**config.mk**
```make
export PLATFORM = asap7
export DESIGN_NAME = adder_64_seq_flat
export DESIGN_NICKNAME = d
export VERILOG_FILES = /design/src/rtl/adder_64_seq_if.sv /design/src/rtl/adder_64_seq.sv /design/src/flat_wrapper.sv
export SDC_FILE = /design/constraint.sdc
export NUM_CORES = 1
export LEC_CHECK = 0
export ABC_CLOCK_PERIOD_IN_PS = 4030
export BUFFER_PORTS_ARGS = -buffer_cell BUFx2_ASAP7_75t_R
export CORE_ASPECT_RATIO = 0.5
export CORE_MARGIN = 1.5
export CORE_UTILIZATION = 45
export CORNER = WC
export DETAILED_ROUTE_END_ITERATION = 8
export PLACE_DENSITY = 0.74
export SLEW_MARGIN = 20
export SYNTH_ARGS = -nofsm -noshare
export SYNTH_HDL_FRONTEND = slang
export SYNTH_SLANG_ARGS = --single-unit
```
**constraint.sdc**
```tcl
# times in ps, capacitances in fF
create_clock -name clk -period 4030 [get_ports clk]
set_input_delay 1209 -clock clk [delete_from_list [all_inputs] [get_ports clk]]
set_output_delay 1209 -clock clk [all_outputs]
set_load 0.5 [all_outputs]
```
**src/rtl/adder_64_seq_if.sv**
```systemverilog
// rtl/adder_64_seq_if.sv - operand-issue / result-capture bus for adder_64_seq
//
// Signals:
//   in_valid   operand pair presented (master -> slave)
//   in_ready   slave can accept operands this cycle (slave -> master)
//   in1, in2   64-bit operands (master -> slave)
//   cin        carry-in (master -> slave)
//   out_valid  sum/cout hold a completed result (slave -> master)
//   out_ready  consumer accepts the result (master -> slave)
//   sum        64-bit registered result (slave -> master)
//   cout       registered carry-out of bit 63 (slave -> master)
//   busy       slave is summing slices (slave -> master)
interface adder_64_seq_if;
  logic        in_valid;
  logic        in_ready;
  logic [63:0] in1;
  logic [63:0] in2;
  logic        cin;
  logic        out_valid;
  logic        out_ready;
  logic [63:0] sum;
  logic        cout;
  logic        busy;

  modport master (
    output in_valid, in1, in2, cin, out_ready,
    input  in_ready, out_valid, sum, cout, busy
  );

  modport slave (
    input  in_valid, in1, in2, cin, out_ready,
    output in_ready, out_valid, sum, cout, busy
  );
endinterface

```
**src/rtl/adder_64_seq.sv**
```systemverilog
// rtl/adder_64_seq.sv - multi-cycle segmented 64-bit adder, {cout,sum} = in1 + in2 + cin
//
// Parameters:
//   SEG_W      slice width summed per cycle (8, 16, 32 or 64)
// Ports:
//   clk        rising-edge clock
//   rst        asynchronous active-high reset
//   bus        adder_64_seq_if.slave: in_valid/in_ready/in1/in2/cin operand side,
//              out_valid/out_ready/sum/cout result side, busy while summing
module adder_64_seq #(
  parameter int SEG_W = 16
) (
  input  logic           clk,
  input  logic           rst,
  adder_64_seq_if.slave  bus
);

  localparam int NSEG  = 64 / SEG_W;
  localparam int IDX_W = (NSEG > 1) ? $clog2(NSEG) : 1;
  localparam int SUM_W = SEG_W + 1;

  generate
    if (SEG_W != 8 && SEG_W != 16 && SEG_W != 32 && SEG_W != 64) begin : g_bad_seg_w
      $error("adder_64_seq: SEG_W must be 8, 16, 32 or 64");
    end
  endgenerate

  typedef enum logic [1:0] {
    S_IDLE = 2'd0,
    S_CALC = 2'd1,
    S_DONE = 2'd2
  } state_t;

  state_t             state_q, state_d;
  logic [63:0]        a_q, a_d;
  logic [63:0]        b_q, b_d;
  logic               c_q, c_d;
  logic [IDX_W-1:0]   idx_q, idx_d;
  logic [63:0]        sum_q, sum_d;
  logic               cout_q, cout_d;

  logic               in_ready_c;
  logic               load;
  logic               last_seg;
  logic [SEG_W-1:0]   seg_a;
  logic [SEG_W-1:0]   seg_b;
  logic [SUM_W-1:0]   seg_sum;

  // in_ready depends only on state and out_ready, never on in_valid.
  assign in_ready_c = (state_q == S_IDLE) || ((state_q == S_DONE) && bus.out_ready);
  assign load       = bus.in_valid && in_ready_c;
  assign last_seg   = (idx_q == IDX_W'(NSEG - 1));

  // Slice select by comparing idx against each constant segment position,
  // which keeps every part-select index static.
  always_comb begin
    seg_a = '0;
    seg_b = '0;
    for (int i = 0; i < NSEG; i++) begin
      if (idx_q == IDX_W'(i)) begin
        seg_a = a_q[i*SEG_W +: SEG_W];
        seg_b = b_q[i*SEG_W +: SEG_W];
      end
    end
  end

  // The only carry path between slices is c_q.
  assign seg_sum = {1'b0, seg_a} + {1'b0, seg_b} + SUM_W'(c_q);

  always_comb begin
    state_d = state_q;
    a_d     = a_q;
    b_d     = b_q;
    c_d     = c_q;
    idx_d   = idx_q;
    sum_d   = sum_q;
    cout_d  = cout_q;

    case (state_q)
      S_IDLE: begin
        state_d = S_IDLE;
      end

      S_CALC: begin
        for (int i = 0; i < NSEG; i++) begin
          if (idx_q == IDX_W'(i)) begin
            sum_d[i*SEG_W +: SEG_W] = seg_sum[SEG_W-1:0];
          end
        end
        c_d = seg_sum[SEG_W];
        if (last_seg) begin
          cout_d  = seg_sum[SEG_W];
          state_d = S_DONE;
        end else begin
          idx_d = idx_q + 1'b1;
        end
      end

      S_DONE: begin
        if (bus.out_ready) begin
          state_d = S_IDLE;
        end
      end

      default: begin
        state_d = S_IDLE;
      end
    endcase

    // An accept in IDLE, or in DONE together with the consumer handshake,
    // starts the next operation immediately.
    if (load) begin
      a_d     = bus.in1;
      b_d     = bus.in2;
      c_d     = bus.cin;
      idx_d   = '0;
      state_d = S_CALC;
    end
  end

  always_ff @(posedge clk or posedge rst) begin
    if (rst) begin
      state_q <= S_IDLE;
      a_q     <= '0;
      b_q     <= '0;
      c_q     <= 1'b0;
      idx_q   <= '0;
      sum_q   <= '0;
      cout_q  <= 1'b0;
    end else begin
      state_q <= state_d;
      a_q     <= a_d;
      b_q     <= b_d;
      c_q     <= c_d;
      idx_q   <= idx_d;
      sum_q   <= sum_d;
      cout_q  <= cout_d;
    end
  end

  assign bus.in_ready  = in_ready_c;
  assign bus.out_valid = (state_q == S_DONE);
  assign bus.busy      = (state_q == S_CALC);
  assign bus.sum       = sum_q;
  assign bus.cout      = cout_q;

endmodule

```
**src/flat_wrapper.sv**
```systemverilog
// flat-port wrapper written by rule: the top's interface ports become plain ports
module adder_64_seq_flat 
#(
  parameter int SEG_W = 16
)
  (clk, rst, bus_in_valid, bus_in1, bus_in2, bus_cin, bus_out_ready, bus_in_ready, bus_out_valid, bus_sum, bus_cout, bus_busy);
  adder_64_seq_if bus_i ();
  input  logic clk;
  input  logic rst;
  input wire logic [$bits(bus_i.in_valid)-1:0] bus_in_valid;
  input wire logic [$bits(bus_i.in1)-1:0] bus_in1;
  input wire logic [$bits(bus_i.in2)-1:0] bus_in2;
  input wire logic [$bits(bus_i.cin)-1:0] bus_cin;
  input wire logic [$bits(bus_i.out_ready)-1:0] bus_out_ready;
  output wire logic [$bits(bus_i.in_ready)-1:0] bus_in_ready;
  output wire logic [$bits(bus_i.out_valid)-1:0] bus_out_valid;
  output wire logic [$bits(bus_i.sum)-1:0] bus_sum;
  output wire logic [$bits(bus_i.cout)-1:0] bus_cout;
  output wire logic [$bits(bus_i.busy)-1:0] bus_busy;
  assign bus_i.in_valid = bus_in_valid;
  assign bus_i.in1 = bus_in1;
  assign bus_i.in2 = bus_in2;
  assign bus_i.cin = bus_cin;
  assign bus_i.out_ready = bus_out_ready;
  assign bus_in_ready = bus_i.in_ready;
  assign bus_out_valid = bus_i.out_valid;
  assign bus_sum = bus_i.sum;
  assign bus_cout = bus_i.cout;
  assign bus_busy = bus_i.busy;
  adder_64_seq #(.SEG_W(SEG_W)) u_core (.clk(clk), .rst(rst), .bus(bus_i));
endmodule
```
==> results.py, run 1 <==
metrics = {
    "global_routing": {
        "track_usage_pct": 9.40,
        "grt_pass1_vias": 11294,
        "grt_first_pass_wirelength_um": 6290,
        "grt.overflow.total": 0,
        "grt_max_degree": 85,
    },
    "finish": {
        "num-nets-final": 1660,
        "num_antenna_cells": 0,
        "drive_above_1_share_pct": 39.7,
        "fin_util_pct": 54.0,
        "stdcell_count": 1666,
        "fillCellCount": 1939,
        "area.growth.synth_to_final_pct": 17.4,
    },
    "clock_network": {
        "cts_made_buffers": 17,
        "cts_tree": "done",
        "clk_pin_slew_ps": 21,
        "cts_max_level": 4,
        "ctsResizeCount": 0,
        "clkSinkCount": 198,
        "clk_latency_ps": 119,
        "clockBufferDepth": 2,
        "root_buffer": "BUFx8",
        "cts_hold_buf": 0,
        "cts_post_setup_buffers_inserted": 0,
    },
    "routing": {
        "vias": 12682,
        "wl_per_cell_um": 2.51,
        "wirelength_um": 4180,
        "viasPerCell": 7.61,
        "drtIter0Drc": 372,
        "dr.pass1.iters": 4,
        "route.detailed.drc": 0,
        "ant_nets": 0,
    },
    "placement": {
        "port_buffers": 200,
        "place.gp.congestion": 0.591,
        "hpwl_um": 3190,
        "dpl.cell_count": 1628,
    },
    "logic_synthesis": {
        "synth_top_area_cell": "DFFASRHQNx1",
        "syn_inst": 1172,
        "syn_avg_cell_area_um2": 0.151,
        "ys_seq_area_share_pct": 42.3,
        "yosysWarningCount": 1,
        "yosysMostFrequentCell": "DFFASRHQNx1",
        "async_flop_share_pct": 100,
        "syn_area_um2": 177,
        "ys_top_cells_by_area": "DFFASRHQNx1 42%, NAND2x1 7.9%, AO211x2 7.9%, OA21x2 7.5%, AOI21x1 4.9%",
        "ys_ff_latch": 198,
        "synth_ff_type": "DFFASRHQNx1",
        "yosysTopAreaCellShare_pct": 42.3,
        "synth_commonest_cells": "198 x DFFASRHQNx1, 161 x NAND2x1, 130 x OA21x2",
        "ys_types": 41,
    },
    "sta": {
        "period_needed_ps": 2518,
        "setup_viol": 0,
        "whs_ps": 88.1,
        "relSlewSlack_pct": 19.0,
        "slew_violations": 0,
        "rsz0062_at_grt": "false",
        "skew_ps": 12.1,
        "fmax_mhz": 397,
        "worst_slew_pin_slew_ps": 259,
        "post-route-period-util_pct": 62.5,
        "setup_tns_ps": 0,
        "hold_viol": 0,
    },
    "floorplan": {
        "die_h_um": 17.0,
        "core_um2": 386,
        "die_x_um": 31.1,
        "start_util_pct": 46.0,
        "dieArea_um2": 530,
        "rows": 51,
        "ios": 201,
    },
    "critical_path": {
        "setup.worst_path.start_class": "primary input",
        "critPathRequiredTime_ps": 2821,
        "worstPathArrival_ps": 1309,
        "crit_type": "in -> out",
        "path_max_fanout": 3,
        "worstSetupEndpointType": "output pin",
    },
    "hold_path": {
        "hp-class": "reg -> reg",
    },
    "status": {
        "status": "finished, final reports clean",
    },
    "job": {
        "max_cap_violations": 0,
    },
}
logic make-up (layout without fill, tap and decap cells):
family	Yosys count	count (layout)	synth area share, %
AOI/OAI and AO/OA	395	395	30.4
xor gates and xnor gates	15	15	1.36
buffers and inverters	174	343	6.09
other	1	198	0.0246
adders and majority gates	10	10	0.821
DFF	198	198	42.3
and+or+nand+nor	379	379	19.1
path summary, 6_finish.rpt:
check | start | end | slack, ps | depth (start not counted)
max | bus_out_ready | bus_in_ready | 1512 | 3
min | u_core.a_q[49] | u_core.a_q[49] | 88 | 1
max reg2reg | u_core.idx_q[0] | u_core.bus.sum[46] | 3079 | 12
min reg2reg | u_core.a_q[49] | u_core.a_q[49] | 88 | 1
max in group asynchronous | rst | u_core.bus.sum[9] | 2648 | 3
min in group asynchronous | rst | u_core.bus.sum[1] | 1124 | 2
cell usage in the layout (no fill, tap or decap), types with 57 or more instances in the layout:
master,Yosys,layout
BUFx2,65,209
DFFASRHQNx1,198,198
TIEHIx1,1,198
NAND2x1,161,161
OA21x2,130,130
INVx1,88,87
AND2x2,82,82
AOI21x1,75,75
AO211x2,60,60
NOR2x1,57,57
critical path: stages:
cell	delay [ps]
BUFx2	26
OA21x2	41
BUFx2	32
per-layer routing:
| layer | up-vias | global-route usage (%) | routed length (um) |
|---|---|---|---|
| M7 | - | 0 | 0 |
| M6 | 0 | 0 | 1 |
| M5 | 2 | 2.90 | 227 |
| M4 | 196 | 3.03 | 458 |
| M3 | 912 | 18.2 | 1950 |
| M2 | 7044 | 22.0 | 1540 |
| M1 | 4528 | - | - |
final cells by class:
cell class	count	area (um2)	area share (%)
Timing Repair Buffer	221	17.5	8.40
Inverter	90	4.08	1.96
Clock buffer	19	5.55	2.67
Clock inverter	13	2.23	1.07
Tie cell	198	8.66	4.16
Sequential cell	198	75.1	36.0
Multi-Input combinational cell	799	91.6	43.9
Tap cell	128	3.73	1.79
state kept, by name, summed over array words and instances (netlist names):
signal,flops
u_core.b_q,64
u_core.state_q,2
u_core.c_q,1
u_core.a_q,64
u_core.bus.sum,64
u_core.bus.cout,1
u_core.idx_q,2
through the flow:
| step | cell area, um2 | setup slack [ps] |
|---|---|---|
| floorplan | 186 | 1548 |
| global placement | 199 | 1513 |
| detailed placement | 199 | 1512 |
| CTS | 207 | 1512 |
| global route | 208 | 1509 |
| finish | 208 | 1512 |
Power of run 1 is not shown: default switching activity piles up to over one toggle a cycle in this logic, so the estimate is an artifact.
==> run 2: changes to the inputs <==
ABC_AREA = 1   (was not set)
ABC_CLOCK_PERIOD_IN_PS = 2430   (was 4030)
clock period = 2430 ps   (was 4030 ps; I/O delays follow)
==> results.py, run 2 <==
metrics = {
    "clock_network": {
        "cts_max_level": 4,
        "clkSinkCount": 198,
        "clk_pin_slew_ps": 19,
        "root_buffer": "BUFx8",
        "cts_tree": "done",
        "clk_latency_ps": 115,
        "cts_post_setup_buffers_inserted": 0,
        "cts_made_buffers": 17,
        "cts_hold_buf": 0,
        "clockBufferDepth": 2,
        "ctsResizeCount": 0,
    },
    "routing": {
        "m3WireLength_um": 1760,
        "wl_m4_um": 373,
        "dr.pass1.iters": 3,
        "drtIter0Drc": 328,
        "viasPerCell": 6.93,
        "vias": 10973,
        "wirelength_um": 3610,
        "ant_nets": 0,
        "route.detailed.drc": 0,
        "drt-m2-wl_um": 1260,
        "wl_per_cell_um": 2.28,
    },
    "critical_path": {
        "path_max_fanout": 3,
        "r2r_slack_ps": 1526,
        "r2r_cells": 16,
        "worstPathArrival_ps": 858,
        "path_cells": "BUFx2 -> INVx1 -> AO21x1 -> INVx2 -> BUFx2",
        "reg2reg_from": "u_core.idx_q[1]",
        "crit_path_max_incr_delay_ps": 34,
        "cpMostUsedCell": "BUFx2",
        "crit_type": "in -> out",
        "worstSetupEndpointType": "output pin",
        "crit_path_top_delay_cell": "AO21x1",
        "r2r-end": "u_core.bus.sum[14]",
        "critPathRequiredTime_ps": 1701,
        "setup.worst_path.start_class": "primary input",
    },
    "sta": {
        "period_needed_ps": 1587,
        "post-route-period-util_pct": 65.3,
        "setup_tns_ps": 0,
        "skew_ps": 8.79,
        "worst_slew_pin_slew_ps": 285,
        "hold_viol": 0,
        "slew_violations": 0,
        "fmax_mhz": 630,
        "whs_ps": 102,
        "rsz0062_at_grt": "false",
        "setup_viol": 0,
        "relSlewSlack_pct": 10.8,
    },
    "floorplan": {
        "start_util_pct": 45.5,
        "die_h_um": 16.1,
        "die_x_um": 29.2,
        "rows": 48,
        "ios": 201,
        "dieArea_um2": 469,
        "core_um2": 339,
    },
    "placement": {
        "port_buffers": 200,
        "place.gp.congestion": 0.578,
        "hpwl_um": 2700,
    },
    "logic_synthesis": {
        "synth_commonest_cells": "198 x DFFASRHQNx1, 188 x AO21x1, 168 x NOR2x1",
        "ys_seq_area_share_pct": 48.7,
        "syn_area_um2": 154,
        "ys_ff_latch": 198,
        "yosys.area_share.simple_pct": 17.6,
        "synth-xor-area-share_pct": 2.93,
        "syn_avg_cell_area_um2": 0.143,
        "yosysWarningCount": 1,
        "yosysMostFrequentCell": "DFFASRHQNx1",
        "async_flop_share_pct": 100,
        "ys_top_cells_by_area": "DFFASRHQNx1 49%, AO21x1 11%, NOR2x1 9.5%, INVx1 4.1%, AOI21x1 3.9%",
        "synth_comb_area_leader": "compound AO/OA/AOI/OAI gates",
        "synthAdderAreaFrac_pct": 0.350,
        "synth_top_area_cell": "DFFASRHQNx1",
        "synth_ff_type": "DFFASRHQNx1",
        "yosysTopAreaCellShare_pct": 48.7,
        "ys_types": 38,
        "syn_inst": 1077,
        "synth_compound_area_share_pct": 22.6,
    },
    "global_routing": {
        "grt.overflow.total": 0,
        "grt_first_pass_wirelength_um": 5520,
        "grt_pass1_vias": 10077,
        "grt_max_degree": 86,
        "track_usage_pct": 9.22,
    },
    "hold_path": {
        "hold_path_end": "u_core.bus.sum[1]",
        "worstHoldStart": "u_core.bus.sum[1]",
        "hp-class": "reg -> reg",
        "hold_path_depth": 2,
    },
    "finish": {
        "mostFrequentLayoutCell": "BUFx2",
        "area.growth.synth_to_final_pct": 19.9,
        "drive_above_1_share_pct": 22.2,
        "num_antenna_cells": 0,
        "mostFrequentLayoutCells": "207 x BUFx2, 198 x DFFASRHQNx1, 198 x TIEHIx1",
        "num-nets-final": 1589,
    },
    "status": {
        "status": "finished, final reports clean",
    },
    "job": {
        "max_cap_violations": 0,
    },
}
[run 2: cell families (layout without fill, tap and decap cells)]
family / count (synthesis) / in the layout
AO/OA/AOI/OAI: 338 / 338
AND/OR/NAND/NOR: 300 / 300
buffers and inverters: 209 / 398
flip-flops: 198 / 198
XOR/XNOR: 28 / 28
adder cells (fa/ha/maj): 3 / 3
other: 1 / 198
[run 2: layout make-up]
cell class	count	area (um2)
multi-input combinational	669	66.9
fill	1739	154
timing repair buffer	217	17.2
inverter	153	6.98
clock buffer	20	5.63
tap	121	3.53
clock inverter	8	0.671
sequential	198	75.1
tie	198	8.66
[run 2: worst max-delay path, delay by kind of cell]
| kind | cells | cell delay [ps] |
|---|---|---|
| AOI/OAI and AO/OA | 1 | 34 |
| buffers and inverters | 4 | 93 |
[run 2: how the worst max path moves through the flow]
stage	start	to	cells after the start
floorplan	rst	u_core.a_q[0]	1
global placement	bus_out_ready	bus_in_ready	5
finish	bus_out_ready	bus_in_ready	5
CTS	bus_out_ready	bus_in_ready	5
detailed placement	bus_out_ready	bus_in_ready	5
global route	bus_out_ready	bus_in_ready	5
[run 2: layer usage]
metal | global-route usage, % | up-vias | share of wire, %
M2 | 20.4 | 6022 | 35
M7 | 0 | - | 0
M1 | - | 4009 | -
M4 | 2.88 | 193 | 10
M3 | 18.6 | 749 | 49
M6 | 0 | 0 | 0
M5 | 3.18 | 0 | 5.8
[run 2: stage by stage]
stage | util [%] | setup WS (ps) | instance area (um2) | cells
after floorplan | - | 745 | 163 | 1274
after global placement | 52.1 | 840 | 177 | 1548
after detailed placement | 52.1 | 843 | 177 | 1548
after CTS | 54.0 | 842 | 183 | 1576
after global routing | 54.5 | 836 | 185 | 1584
final | 54.5 | 843 | 185 | 1584
Power of run 2 is left out for the same reason.
==> run 3: changes to the inputs <==
ABC_AREA = 0   (was 1)
ABC_CLOCK_PERIOD_IN_PS = 1560   (was 2430)
clock period = 1560 ps   (was 2430 ps; I/O delays follow)
==> results.py, run 3 (synthesis gave the netlist of run 1 again) <==
metrics = {
    "placement": {
        "dpl.cell_count": 1626,
        "place.gp.congestion": 0.572,
        "port_buffers": 200,
        "hpwl_um": 3130,
    },
    "routing": {
        "drtIter0Drc": 373,
        "dr.pass1.iters": 4,
        "wirelength_um": 4160,
        "viasPerCell": 7.61,
        "wl_per_cell_um": 2.50,
        "route.detailed.drc": 0,
        "vias": 12648,
        "ant_nets": 0,
    },
    "sta": {
        "skew_ps": 16.9,
        "slew_violations": 0,
        "fmax_mhz": 965,
        "setup_viol": 0,
        "hold_viol": 0,
        "relSlewSlack_pct": 21.2,
        "period_needed_ps": 1036,
        "setup_tns_ps": 0,
        "worst_slew_pin_slew_ps": 252,
        "rsz0062_at_grt": "false",
        "post-route-period-util_pct": 66.4,
    },
    "clock_network": {
        "clockBufferDepth": 2,
        "cts_hold_buf": 0,
        "root_buffer": "BUFx8",
        "clk_pin_slew_ps": 22,
        "cts_post_setup_buffers_inserted": 0,
        "clkSinkCount": 198,
        "cts_made_buffers": 17,
        "cts_max_level": 4,
        "clk_latency_ps": 124,
        "cts_tree": "done",
        "ctsResizeCount": 0,
    },
    "floorplan": {
        "die_h_um": 17.0,
        "start_util_pct": 46.0,
        "rows": 51,
        "core_um2": 386,
        "dieArea_um2": 530,
        "die_x_um": 31.1,
        "ios": 201,
    },
    "finish": {
        "num_antenna_cells": 0,
        "fillCellCount": 1951,
        "mostFrequentLayoutCell": "BUFx2",
        "drive_above_1_share_pct": 39.5,
        "area.growth.synth_to_final_pct": 17.4,
        "num-nets-final": 1656,
        "stdcell_count": 1662,
        "mostFrequentLayoutCells": "206 x BUFx2, 198 x DFFASRHQNx1, 198 x TIEHIx1",
    },
    "critical_path": {
        "path_max_fanout": 3,
        "setup.worst_path.start_class": "primary input",
        "worstSetupEndpointType": "output pin",
        "worstPathArrival_ps": 568,
        "crit_type": "in -> out",
        "critPathRequiredTime_ps": 1092,
    },
    "global_routing": {
        "grt_max_degree": 92,
        "grt.overflow.total": 0,
        "track_usage_pct": 9.42,
        "grt_first_pass_wirelength_um": 6290,
        "grt_pass1_vias": 11284,
    },
    "job": {
        "max_cap_violations": 0,
    },
    "hold_path": {
        "hp-class": "reg -> reg",
    },
    "status": {
        "status": "finished, final reports clean",
    },
}
## run 3: cell count changes in the layout (fill, tap and decap cells not counted), sizes merged, moves of 24 or more
| cell | delta |
|---|---|
| AO21 | -168 |
| NAND2 | +101 |
| AOI211 | +26 |
| AOI21 | +24 |
| AND2 | +67 |
| OAI21 | -44 |
| OA21 | +125 |
| AO211 | +60 |
| INV | -64 |
| AND3 | -32 |
| NOR2 | -115 |
## run 3: layout make-up
type                            count  area, um2  area share (%)
Inverter                           90       4.08            1.96
Timing Repair Buffer              217       17.1            8.23
Tie cell                          198       8.66            4.16
Clock inverter                     12       2.33            1.12
Sequential cell                   198       75.1            36.0
Clock buffer                       20       5.83            2.80
Multi-Input combinational cell    799       91.6            43.9
Tap cell                          128       3.73            1.79
## run 3: per-layer routing
| layer | up-vias | routed length (um) | global-route usage (%) |
|---|---|---|---|
| M4 | 204 | 498 | 3.39 |
| M7 | - | 0 | 0 |
| M5 | 0 | 214 | 2.86 |
| M2 | 6990 | 1530 | 22.1 |
| M1 | 4520 | - | - |
| M6 | 0 | 0 | 0 |
| M3 | 934 | 1920 | 17.9 |
## run 3: path summary, 6_finish.rpt
| kind | slack, ps | startpoint | depth (start not counted) | to |
|---|---|---|---|---|
| min in group asynchronous | 389 | rst | 2 | u_core.bus.sum[33] |
| max reg2reg | 671 | u_core.idx_q[0] | 10 | u_core.bus.sum[46] |
| max | 524 | bus_out_ready | 3 | bus_in_ready |
| min reg2reg | 88 | u_core.a_q[49] | 1 | u_core.a_q[49] |
| min | 88 | u_core.a_q[49] | 1 | u_core.a_q[49] |
| max in group asynchronous | 913 | rst | 3 | u_core.a_q[59] |
## run 3: through the flow
step / instance area (um2) / hold WS (ps) / worst slack [ps] / util (%)
5_1_grt: 208 / 91.0 / 522 / 54.0
2_1_floorplan: 186 / 84.8 / 136 / -
4_1_cts: 207 / 88.0 / 524 / 53.7
3_5_place_dp: 199 / 88.1 / 525 / 51.6
6_report: 208 / 87.8 / 524 / 54.0
3_3_place_gp: 199 / 87.3 / 525 / 51.6
## run 3: critical path, cell delays in order
cell and delay, ps:
BUFx2 26, OA21x2 42, BUFx2 32
Power of run 3 is left out for the same reason.
